## src/rtl/speed_level_controller.sv

```systemverilog
// speed_level_controller: 4-level speed selector with edge-triggered buttons, e-stop stepping and ramp hold
module speed_level_controller #(
  parameter int RAMP_CYCLES = 4
) (
  input  logic       clk,
  input  logic       reset,
  input  logic       btn_up,
  input  logic       btn_down,
  input  logic       e_stop,
  output logic [1:0] vel_code,
  output logic       busy,
  output logic       changed,
  output logic       at_max,
  output logic       at_min,
  output logic       stopped
);
  typedef enum logic {IDLE, HOLD} state_t;
  state_t     state;
  logic [1:0] level;
  logic [7:0] cnt;
  logic       up_q, dn_q, es_q;
  logic       up_edge, dn_edge, go_up, go_dn;
  assign up_edge  = btn_up & ~up_q;
  assign dn_edge  = btn_down & ~dn_q;
  assign go_dn    = level != 2'd0 && (e_stop || (dn_edge && !up_edge));
  assign go_up    = !e_stop && up_edge && !dn_edge && level != 2'd3;
  assign vel_code = level;
  assign at_max   = level == 2'd3;
  assign at_min   = level == 2'd0;
  assign stopped  = es_q && level == 2'd0;
  // Edge history, level commits and the ramp hold timer; buttons ignored outside IDLE
  always_ff @(posedge clk) begin
    if (reset) begin
      state   <= IDLE;
      level   <= 2'd0;
      cnt     <= 8'd0;
      busy    <= 1'b0;
      changed <= 1'b0;
      up_q    <= 1'b1;
      dn_q    <= 1'b1;
      es_q    <= e_stop;
    end else begin
      up_q    <= btn_up;
      dn_q    <= btn_down;
      es_q    <= e_stop;
      changed <= 1'b0;
      if (state == IDLE) begin
        if (go_dn || go_up) begin
          level   <= go_dn ? level - 2'd1 : level + 2'd1;
          state   <= HOLD;
          cnt     <= 8'(RAMP_CYCLES - 1);
          busy    <= 1'b1;
          changed <= 1'b1;
        end
      end else if (cnt == 8'd0) begin
        state <= IDLE;
        busy  <= 1'b0;
      end else begin
        cnt <= cnt - 8'd1;
      end
    end
  end
endmodule
```

## config.mk

```make
export PLATFORM = ihp-sg13g2
export DESIGN_NAME = speed_level_controller
export DESIGN_NICKNAME = d
export VERILOG_FILES = /design/src/rtl/speed_level_controller.sv
export SDC_FILE = /design/constraint.sdc
export NUM_CORES = 1
export LEC_CHECK = 0
export BUFFER_PORTS_ARGS = -buffer_cell sg13g2_buf_2
export CORE_MARGIN = 25
export CORE_UTILIZATION = 39
export CTS_BUF_LIST = sg13g2_buf_16
export DETAILED_ROUTE_END_ITERATION = 16
export GPL_TIMING_DRIVEN = 0
export SKIP_CTS_REPAIR_TIMING = 1
export SLEW_MARGIN = 10
export SYNTH_ARGS = -nofsm -noshare
export SYNTH_HDL_FRONTEND = slang
export SYNTH_SLANG_ARGS = --single-unit
export TNS_END_PERCENT = 1
```

## constraint.sdc

```tcl
create_clock -name clk -period 1.6 [get_ports clk]
set_input_delay 0.24 -clock clk [delete_from_list [all_inputs] [get_ports clk]]
set_output_delay 0.24 -clock clk [all_outputs]
set_load 0.1 [all_outputs]
```

Word-level counts from Yosys, hierarchy flattened. Cells that the tools add are included.

Input bits: 5. Logic and storage cells: 49. Register bits: 16.

Equal/unequal tests: 4. Bitwise logic cells: 5. Mux-type cells: 10. $add $sub $neg: 3. Reduce and logical (&&, ||, !) cells: 19.

Operators by type and width (number): 8-bit two-way mux (3); 8-bit zero test (1); 8-bit by 1-bit subtractor with 8-bit output (second input constant) (1); 1-bit logical AND (6); 1-bit two-way mux (6); 2-bit AND reduction (3); 2-bit != test (second input constant) (2); 2-bit nonzero test (2); 1-bit zero test (3); 1-bit inverter (3); 2-bit by 1-bit adder with 2-bit output (second input constant) (1); 1-bit bitwise AND (2); 2-bit == test (second input constant) (1); 2-bit zero test (1); 1-bit logical OR (2); 2-bit two-way mux (1); 2-bit by 1-bit != test with 1-bit output (second input constant) (1); 2-bit OR reduction (1); 2-bit by 1-bit subtractor with 2-bit output (second input constant) (1).

Longest topological paths before layout. Gate-level depths: netlist of the first run.

Depth after elaboration: 9. Mapped depth: 6. Mapped depth without buffers: 5.

Least setup slack after synthesis of the first run. OpenSTA, ideal clock, no wires.

Path type: reg2out. Start point: reg level[1] (netlist: vel_code[1]). End point: out stopped. Setup slack: -0.371 ns. Arrival: 1.731 ns. Stages on the path, launching flop included: 3. Required time: 1.360 ns. Buffers on the path: 0. Cell sequence: dfrbpq_1 -> nor2_1 -> and2_1.

Longest elaborated chain between the ends: 2.

RTL lines: start: declaration (line 19) `logic [1:0] level;`; start signal: assignment (line 49) `level <= go_dn ? level - 2'd1 : level + 2'd1;`; 2-bit zero test; via at_min (line 14) `output logic at_min,`; 1-bit logical AND (line 30) `assign stopped = es_q && level == 2'd0;`; end: declaration (line 15) `output logic stopped`.

The timed path passes the listed nets, and every way through them passes these cells.

Final worst setup path of the first run.
Start point: reg level[0] (netlist: vel_code[0]). End point: reg cnt[1].

Longest elaborated chain between the ends: 5. Elaborated cells on any way between the ends: 7. Those cells by class: eq/ne (1); reduce/logical (6).

RTL lines: 2-bit != test or 2-bit nonzero test (tied branches) (line 26, 25); 1-bit logical AND, on equally long branches (line 26, 25); 1-bit logical OR * (line 48) `if (go_dn || go_up) begin`; 2-bit nonzero test (no source line) *; 2-bit AND reduction (no source line) *; end signal: assignment (line 51) `cnt <= 8'(RAMP_CYCLES - 1);`; end signal: assignment (line 59) `cnt <= cnt - 8'd1;`; end: declaration (line 20) `logic [7:0] cnt;`.

Mark *: on every way between the ends. The rest lies on a longest branch, timed or not. A chain may end at the register's enable or synchronous reset.

==> flow_summary.ini, run 1 <==
[logic_synthesis]
syn-cell-area_um2 = 1515
postSynthCellCount = 90
synth_top_area_share = 0.5174
ys_ff_latch = 16
yosysSeqAreaShare = 0.5174
ys_types = 24
synth_area_leaders = dfrbpq_1 (52%), a21oi_1 (4.8%), o21ai_1 (4.8%)
syn-mean-instance-area_um2 = 16.83
synth_warnings = 1
synth_largest_area_cell = dfrbpq_1

[layout]
num_antenna_cells = 0
fin_nets = 130
fin_cells = 123
drive_above_1_share = 0.2033
fill_cells = 212
area_growth_pct = 29.94
fin_util = 0.5298

[drt]
wl_um = 2466
vias_per_cell = 5.520
first_pass_iters = 4
drc = 0
via_count = 679
drt_iter0_drc = 94
wire_per_inst_um = 20.05
drtAntennaViolNets = 0

[clock_tree]
path_clk_slew_ns = 0.02
cts_max_path_buffers = 2
cts_tree = done
cts_buffers = 5
cts_sinks = 16
ctsHtreeMaxLevel = 2
clk_latency_ns = 0.13
cts_root_buffer = buf_16

[worst_setup_path]
critPathMostFrequentCell = a221oi_1
r2r.worst_path.cells = 7
reg2reg_from = vel_code[0]
r2r_setup_slack_ns = 0.40
worstPathMaxFanout = 8
setup.worst_path.end_class = flop
r2r-end = cnt[1]
slowest_delay_ns = 0.22
worstSetupPathType = reg2reg
cp.arrival_ns = 1.19
cp.required_ns = 1.59
critPathSlowestCell = dfrbpq_1
critPathLaunchType = flop
crit_chain = nand2_1 -> nand3b_1 -> a221oi_1 -> buf_4 -> buf_1 -> inv_4 -> a221oi_1

[die]
dieArea_um2 = 12620
tapCellCount = 0
ioPinCount = 12
coreArea_um2 = 3716
fp.dieH_um = 112.3
placementRows = 16
start_util = 0.4077
die_w_um = 112.3

[place]
gp_congestion = 0.4669
placed_cells = 118
io_buffers = 10
dp_hpwl_um = 1851

[global_routing]
grt_max_degree = 9
grt_antenna_before_repair = 0
grt_pass1_vias = 681
grt_first_pass_wirelength_um = 4140
grt_usage = 0.03178
grt_overflow = 0

[sta]
fanout_violations = 0
skew_ns = 0.0004887
fmax_mhz = 833.2
setup-tns-final_ns = 0
setup_viol = 0
whs_ns = 0.2234
slew_headroom = 0.8696
period_share = 0.7501
grt_setup_unrepaired = no
min_period_ns = 1.200
hold_viol_final = 0
tightestPinTransition_ns = 0.3271
slew_violations = 0

[outcome]
status = finished clean

[power_and_ir_drop]
power_per_cell_area_nw_per_um2 = 689.2
p_leak_nw = 121.5
vdd_drop_max_mv = 6.053
total_power_mw = 1.357

[job]
drv_cap = 0

[worst_hold_path]
hold_depth = 1
min_to = es_q
min_from = e_stop
hold_class = in2reg
[logic make-up (layout without fill, tap and decap cells)]
kind of cell | Yosys count | count (layout) | synth area share
other | 1 | 16 | 0.004790
and+or+nand+nor | 42 | 42 | 0.2587
xor gates and xnor gates | 1 | 1 | 0.009581
DFF | 16 | 16 | 0.5174
buffers and inverters | 9 | 27 | 0.06587
AOI/OAI and AO/OA | 21 | 21 | 0.1437
[registers in the layout, summed over array words and instances, names as in the netlist]
| signal | cells |
|---|---|
| cnt | 8 |
| vel_code | 2 |
| busy | 1 |
| changed | 1 |
| dn_q | 1 |
| es_q | 1 |
| state | 1 |
| up_q | 1 |
[synth_stat cells]
cell type and instances:
tiehi 1, and2_1 1, buf_8 1, nand2_1 5, nor4_1 4, a221oi_1 4
nand2b_2 1, inv_1 4, or3_1 1, nand3b_1 3, buf_4 3, xnor2_1 1
inv_4 1, dfrbpq_1 16, nor2b_1 2, nor3_1 4, o21ai_1 8, a21oi_2 1
or4_1 1, nor2b_2 1, or2_1 4, nand2b_1 6, a21oi_1 8, nor2_1 9
[per-stage QoR]
step / area (µm²) / setup WS [ns]
after global routing: 1969 / 0.2842
after CTS: 1969 / 0.4134
after global placement: 1720 / 0.4721
after floorplan: 1629 / 0.04627
after detailed placement: 1742 / 0.2825
final: 1969 / 0.3998
[per-layer routing]
layer / part of all wire / track usage / wire length (µm) / vias up
Metal1: - / - / - / 377
Metal2: 0.58 / 0.08661 / 1435 / 294
Metal3: 0.40 / 0.04563 / 993 / 8
Metal4: 0.015 / 0 / 37 / 0
Metal5: 0 / 0 / 0 / -
[cell type report]
class	count	area, µm²	share of cell area
inverter	5	32.66	0.01659
tie	16	116.1	0.05899
clock buffer	5	226.8	0.1152
timing repair buffer	13	112.5	0.05714
multi-input combinational	64	629.6	0.3198
buffer	4	67.13	0.03410
sequential	16	783.8	0.3982
[power breakdown]
group / switching, mW / internal [mW] / total [mW]
Combinational: 0.124 / 0.0524 / 0.177
Sequential: 0.0134 / 0.571 / 0.584
Clock: 0.143 / 0.454 / 0.596
Total: 0.280 / 1.08 / 1.36
[layout by cell type (no fill, tap or decap), types with 2 or more instances in the layout]
cell and n:
a21oi_1 8, a221oi_1 4, buf_1 3, buf_16 5, buf_2 10, buf_4 3, dfrbpq_1 16, inv_1 4
nand2_1 5, nand2b_1 6, nand3b_1 3, nor2_1 8, nor2b_1 2, nor3_1 4, nor4_1 4, o21ai_1 8
or2_1 4, tiehi 16
[worst max path at each step]
stage | start | to | slack (ns)
2_1_floorplan | vel_code[0] | cnt[5] | 0.05
3_3_place_gp | btn_down | cnt[1] | 0.47
3_5_place_dp | btn_down | cnt[4] | 0.28
4_1_cts | vel_code[0] | cnt[4] | 0.41
5_1_grt | vel_code[0] | cnt[1] | 0.28
6_report | vel_code[0] | cnt[1] | 0.40
[critical path, delay by kind of cell, from the launching register on]
kind                   cells  cell delay (ns)
buffers and inverters      3             0.39
AND/OR/NAND/NOR            2             0.19
AO/OA/AOI/OAI              2             0.28
flip-flops                 1             0.22
No activity file was read; power rests on OpenSTA's default activity.
==> run 2: changes to the inputs <==
Clock period 1.6 ns to 1.2 ns, I/O delays scaled along.
==> run 2 against run 1 <==
Net effect: first-iteration DRC count down 55%; cell count grew 1.6%; sequential share of layout area shrank 0.18 points; die area stayed put; sequential cell count stayed put; global-route usage grew 0.21 points; design area rose by 0.92%; fmax grew 9.3%; register-to-register slack got worse by 0.30 ns; via count increased by 2.1%; routed wire length up 8.2%; largest cell class unchanged.
==> flow_summary.ini, run 2 (synthesis gave the netlist of run 1 again) <==
[place]
placed_cells = 118
io_buffers = 10
dp_hpwl_um = 1936
dp_slack_ns = -0.05330
gp_congestion = 0.4665

[sta]
fmax_mhz = 910.3
tightestPinTransition_ns = 0.3154
min_period_ns = 1.099
skew_ns = 0.001377
worst_slack_ns = 0.1015
setup_viol = 0
grt_setup_unrepaired = no
slew_violations = 0
fanout_violations = 0
period_share = 0.9154
hold_viol_final = 0
slew_headroom = 0.8742
whs_ns = 0.1597

[layout]
layout_commonest_cell = tiehi
area_growth_pct = 31.14
layout_common_cells = tiehi (16), dfrbpq_1 (14), buf_2 (12)
multi_input_area_um2 = 629.6
seq_area_um2 = 787.5
fill_cells = 216
top_register = cnt
drive_above_1_share = 0.2320
fin_nets = 130
num_antenna_cells = 0
fin_util = 0.5347
fin_cells = 125
largest_reg_flops = 8

[die]
ioPinCount = 12
coreArea_um2 = 3716
fp.dieH_um = 112.3
die_w_um = 112.3
tapCellCount = 0
placementRows = 16
dieArea_um2 = 12620
start_util = 0.4077

[drt]
wl_um = 2669
drc = 0
first_pass_iters = 4
wire_per_inst_um = 21.35
drtAntennaViolNets = 0
vias_per_cell = 5.544
drt_iter0_drc = 42
via_count = 693

[worst_hold_path]
min_to = es_q
min_from = e_stop
hold_class = in2reg
hold_depth = 1

[worst_setup_path]
critPathMostFrequentCell = a221oi_1
crit_buf_inv = 3
crit_chain = nand2b_2 -> nand3b_1 -> a221oi_1 -> buf_4 -> buf_2 -> inv_4 -> a221oi_1
cp.required_ns = 1.19
slowest_delay_ns = 0.16
worstPathMaxFanout = 8
setup.worst_path.end_class = flop
r2r-end = cnt[1]
critPathSlowestCell = dfrbpq_1
cp_top_family = buffers and inverters
worstSetupPathType = reg2reg
reg2reg_from = up_q
r2r.worst_path.cells = 7
r2r_setup_slack_ns = 0.10
cp.arrival_ns = 1.09
critPathLaunchType = flop

[clock_tree]
clk_latency_ns = 0.13
cts_sinks = 16
cts_buffers = 5
path_clk_slew_ns = 0.02
cts_root_buffer = buf_16
ctsHtreeMaxLevel = 2
cts_tree = done
cts_max_path_buffers = 2

[global_routing]
grt_usage = 0.03385
grt_max_degree = 9
grt_first_pass_wirelength_um = 4471
grt_pass1_vias = 706
grt_antenna_before_repair = 0
grt_overflow = 0

[job]
drv_cap = 0

[power_and_ir_drop]
p_leak_nw = 120.8
vdd_drop_max_mv = 5.019
power_per_cell_area_nw_per_um2 = 918.9

[outcome]
status = finished clean
run 2: report_power, final:
group	internal (mW)	switching, mW
logic	0.0719	0.166
registers	0.762	0.0182
clock network	0.610	0.197
run 2: how the worst max path moves through the flow:
stage | cells after the start | slack [ns] | to | from
after detailed placement | 8 | -0.05 | cnt[4] | btn_down
after CTS | 7 | 0.01 | cnt[4] | up_q
final | 7 | 0.10 | cnt[1] | up_q
after global routing | 7 | 0.01 | cnt[1] | up_q
after floorplan | 5 | -0.15 | cnt[5] | vel_code[0]
after global placement | 7 | 0.13 | cnt[1] | btn_down
run 2: layer usage:
metal	vias to the layer above	routed length [µm]	track usage
Metal1	381	-	-
Metal2	301	1584	0.09615
Metal3	11	1034	0.04563
Metal4	0	50	0
Metal5	-	0	0
run 2: area by class of cell:
cell class / instances / area share
Buffer: 4 / 0.03379
Clock buffer: 5 / 0.1142
Clock inverter: 2 / 0.005479
Inverter: 5 / 0.01644
Multi-Input combinational cell: 64 / 0.3169
Sequential cell: 16 / 0.3963
Tie cell: 16 / 0.05845
Timing Repair Buffer: 13 / 0.05845
run 2: per-stage QoR:
stage | instance area [µm²] | power (mW) | setup TNS [ns]
2_1_floorplan | 1633 | 0.9672 | -1.173
3_3_place_gp | 1724 | 1.014 | 0
3_5_place_dp | 1745 | 1.021 | -0.2235
4_1_cts | 1983 | 1.838 | 0
5_1_grt | 1987 | 1.896 | 0
6_report | 1987 | 1.826 | 0
==> run 3: changes to the inputs <==
Settings changed: ABC_AREA from default to 1, CORE_AREA from default to 25 25 88 91, CORE_MARGIN 25 to default, CORE_UTILIZATION 39 to default, DIE_AREA from default to 0 0 113 116.
==> run 3 against run 2 <==
Net effect: critical path depth grew 1; clock skew grew 0.00057 ns; non-clock buffer count is the same; die area grew 3.9%; core utilization shrank 4.9 points; critical path type unchanged; highest routed layer unchanged.
==> flow_summary.ini, run 3 <==
[outcome]
status = finished clean

[clock_tree]
cts_max_path_buffers = 2
cts_sinks = 16
path_clk_slew_ns = 0.02
clk_latency_ns = 0.13
cts_buffers = 5
cts_root_buffer = buf_16
ctsHtreeMaxLevel = 2
cts_tree = done

[power_and_ir_drop]
power_per_cell_area_nw_per_um2 = 1116
vdd_drop_max_mv = 4.970
p_leak_nw = 137.2

[logic_synthesis]
syn-mean-instance-area_um2 = 15.81
postSynthCellCount = 91
ys_types = 23
ys_ff_latch = 16
yosysSeqAreaShare = 0.5448
synth_common_cells = dfrbpq_1 (16), inv_1 (12), a21oi_1 (11)
synth-main-ff-cell = dfrbpq_1
synth_largest_area_cell = dfrbpq_1
synth_area_leaders = dfrbpq_1 (54%), a21oi_1 (6.9%), nand3_1 (5.0%)
syn-cell-area_um2 = 1439
synth_warnings = 1
synth_most_common_cell = dfrbpq_1
synth_top_area_share = 0.5448

[drt]
wl_um = 2398
drtAntennaViolNets = 0
first_pass_iters = 4
drc = 0
dr_wl_metal3_um = 1140
vias_per_cell = 5.108
via_count = 664
dr.max_layer_used = Metal4
wl_metal4_um = 22
metal2_length_um = 1235
wire_per_inst_um = 18.45
drt_iter0_drc = 26

[layout]
drive_above_1_share = 0.2308
num_antenna_cells = 0
area_growth_pct = 35.31
layout_common_cells = tiehi (16), inv_1 (15), dfrbpq_1 (13)
fin_area_um2 = 1947
largest_reg_flops = 8
layout_commonest_cell = tiehi
top_register = cnt
fin_nets = 134
fin_cells = 130
fin_util = 0.4855
fill_cells = 256

[sta]
whs_ns = 0.1440
tightestPinTransition_ns = 0.2194
min_period_ns = 1.191
fmax_mhz = 839.7
setup_viol = 0
skew_ns = 0.001951
grt_setup_unrepaired = yes
slew_headroom = 0.9125
slew_violations = 0
fanout_violations = 0
period_share = 0.9925
hold_viol_final = 0

[die]
placementRows = 17
start_util = 0.3588
die_w_um = 113
dieArea_um2 = 13110
fp.dieH_um = 116
ioPinCount = 12
coreArea_um2 = 4010
tapCellCount = 0

[place]
io_buffers = 10
gp_congestion = 0.4994
placed_area_um2 = 1658
dp_hpwl_um = 1846
placed_cells = 117

[worst_hold_path]
hold_depth = 1
min_from = e_stop
min_to = es_q
hold_class = in2reg

[worst_setup_path]
cp.required_ns = 1.20
r2r-end = cnt[6]
worstSetupPathType = reg2reg
critPathLaunchType = flop
r2r_setup_slack_ns = 0.009
reg2reg_from = cnt[1]
cp.arrival_ns = 1.19
worstPathMaxFanout = 7
r2r.worst_path.cells = 8
setup.worst_path.end_class = flop

[job]
drv_cap = 0

[global_routing]
grt_overflow = 0
grt_first_pass_wirelength_um = 3801
grt_pass1_vias = 628
grt_max_degree = 9
grt_antenna_before_repair = 0
grt_usage = 0.02771
[run 3: cell count changes in the layout (fill, tap and decap cells not counted), sizes merged, moves of 2 or more]
cell    delta
a21oi      +3
a221oi     -4
inv       +10
nand2      +6
nand2b     -2
nand3      +8
nand3b     -3
nor2b      -3
nor3       -2
nor4       -3
o21ai      -2
or2        -4
xnor2      +2
[run 3: worst max-delay path by stage]
stage	start	end	slack (ns)
CTS	cnt[0]	cnt[2]	-0.09
finish	cnt[1]	cnt[6]	0.009
global route	cnt[1]	cnt[3]	-0.1
global placement	cnt[0]	cnt[0]	0.003
floorplan	vel_code[0]	vel_code[0]	-0.11
detailed placement	cnt[0]	cnt[2]	-0.08
[run 3: area by class of cell]
class                      count  area [µm²]  share of cell area
multi-input combinational     59       562.5              0.2889
timing repair buffer          16       141.5             0.07269
buffer                         1       7.258            0.003728
clock inverter                 3       16.33            0.008388
tie                           16       116.1             0.05965
sequential                    16       789.3              0.4054
inverter                      14       87.09             0.04473
clock buffer                   5       226.8              0.1165
[run 3: stage by stage]
stage               TNS (ns)  power (mW)  worst slack (ns)
finish                     0       2.173          0.009044
global route         -0.4922       2.268          -0.09674
CTS                  -0.5696       2.135          -0.08655
detailed placement   -0.5168       1.314          -0.07977
global placement           0       1.299          0.002554
floorplan             -1.174       1.224           -0.1101
[run 3: worst max-delay path, stage by stage, from the launching register on]
cell and delay (ns):
dfrbpq_2 0.18, nor2_2 0.07, nand3_1 0.10, buf_4 0.10
nor3_2 0.14, nand3_1 0.15, nand2_2 0.12, nand3_1 0.10
a21oi_1 0.09
[run 3: layer usage]
metal,global-route usage,vias up
Metal1,-,370
Metal2,0.06610,284
Metal3,0.04647,10
Metal4,0,0
Metal5,0,-
[run 3: power by group]
group | total, mW | internal (mW) | switching (mW)
clock | 0.809 | 0.613 | 0.196
combinational | 0.517 | 0.175 | 0.342
sequential | 0.847 | 0.815 | 0.0314
total | 2.17 | 1.60 | 0.570
[run 3: cell families after synthesis]
kind of cell,share of synthesized area
and+or+nand+nor,0.2396
AOI/OAI and AO/OA,0.1173
DFF,0.5448
buffers and inverters,0.06305
xor gates and xnor gates,0.03026
other,0.005044
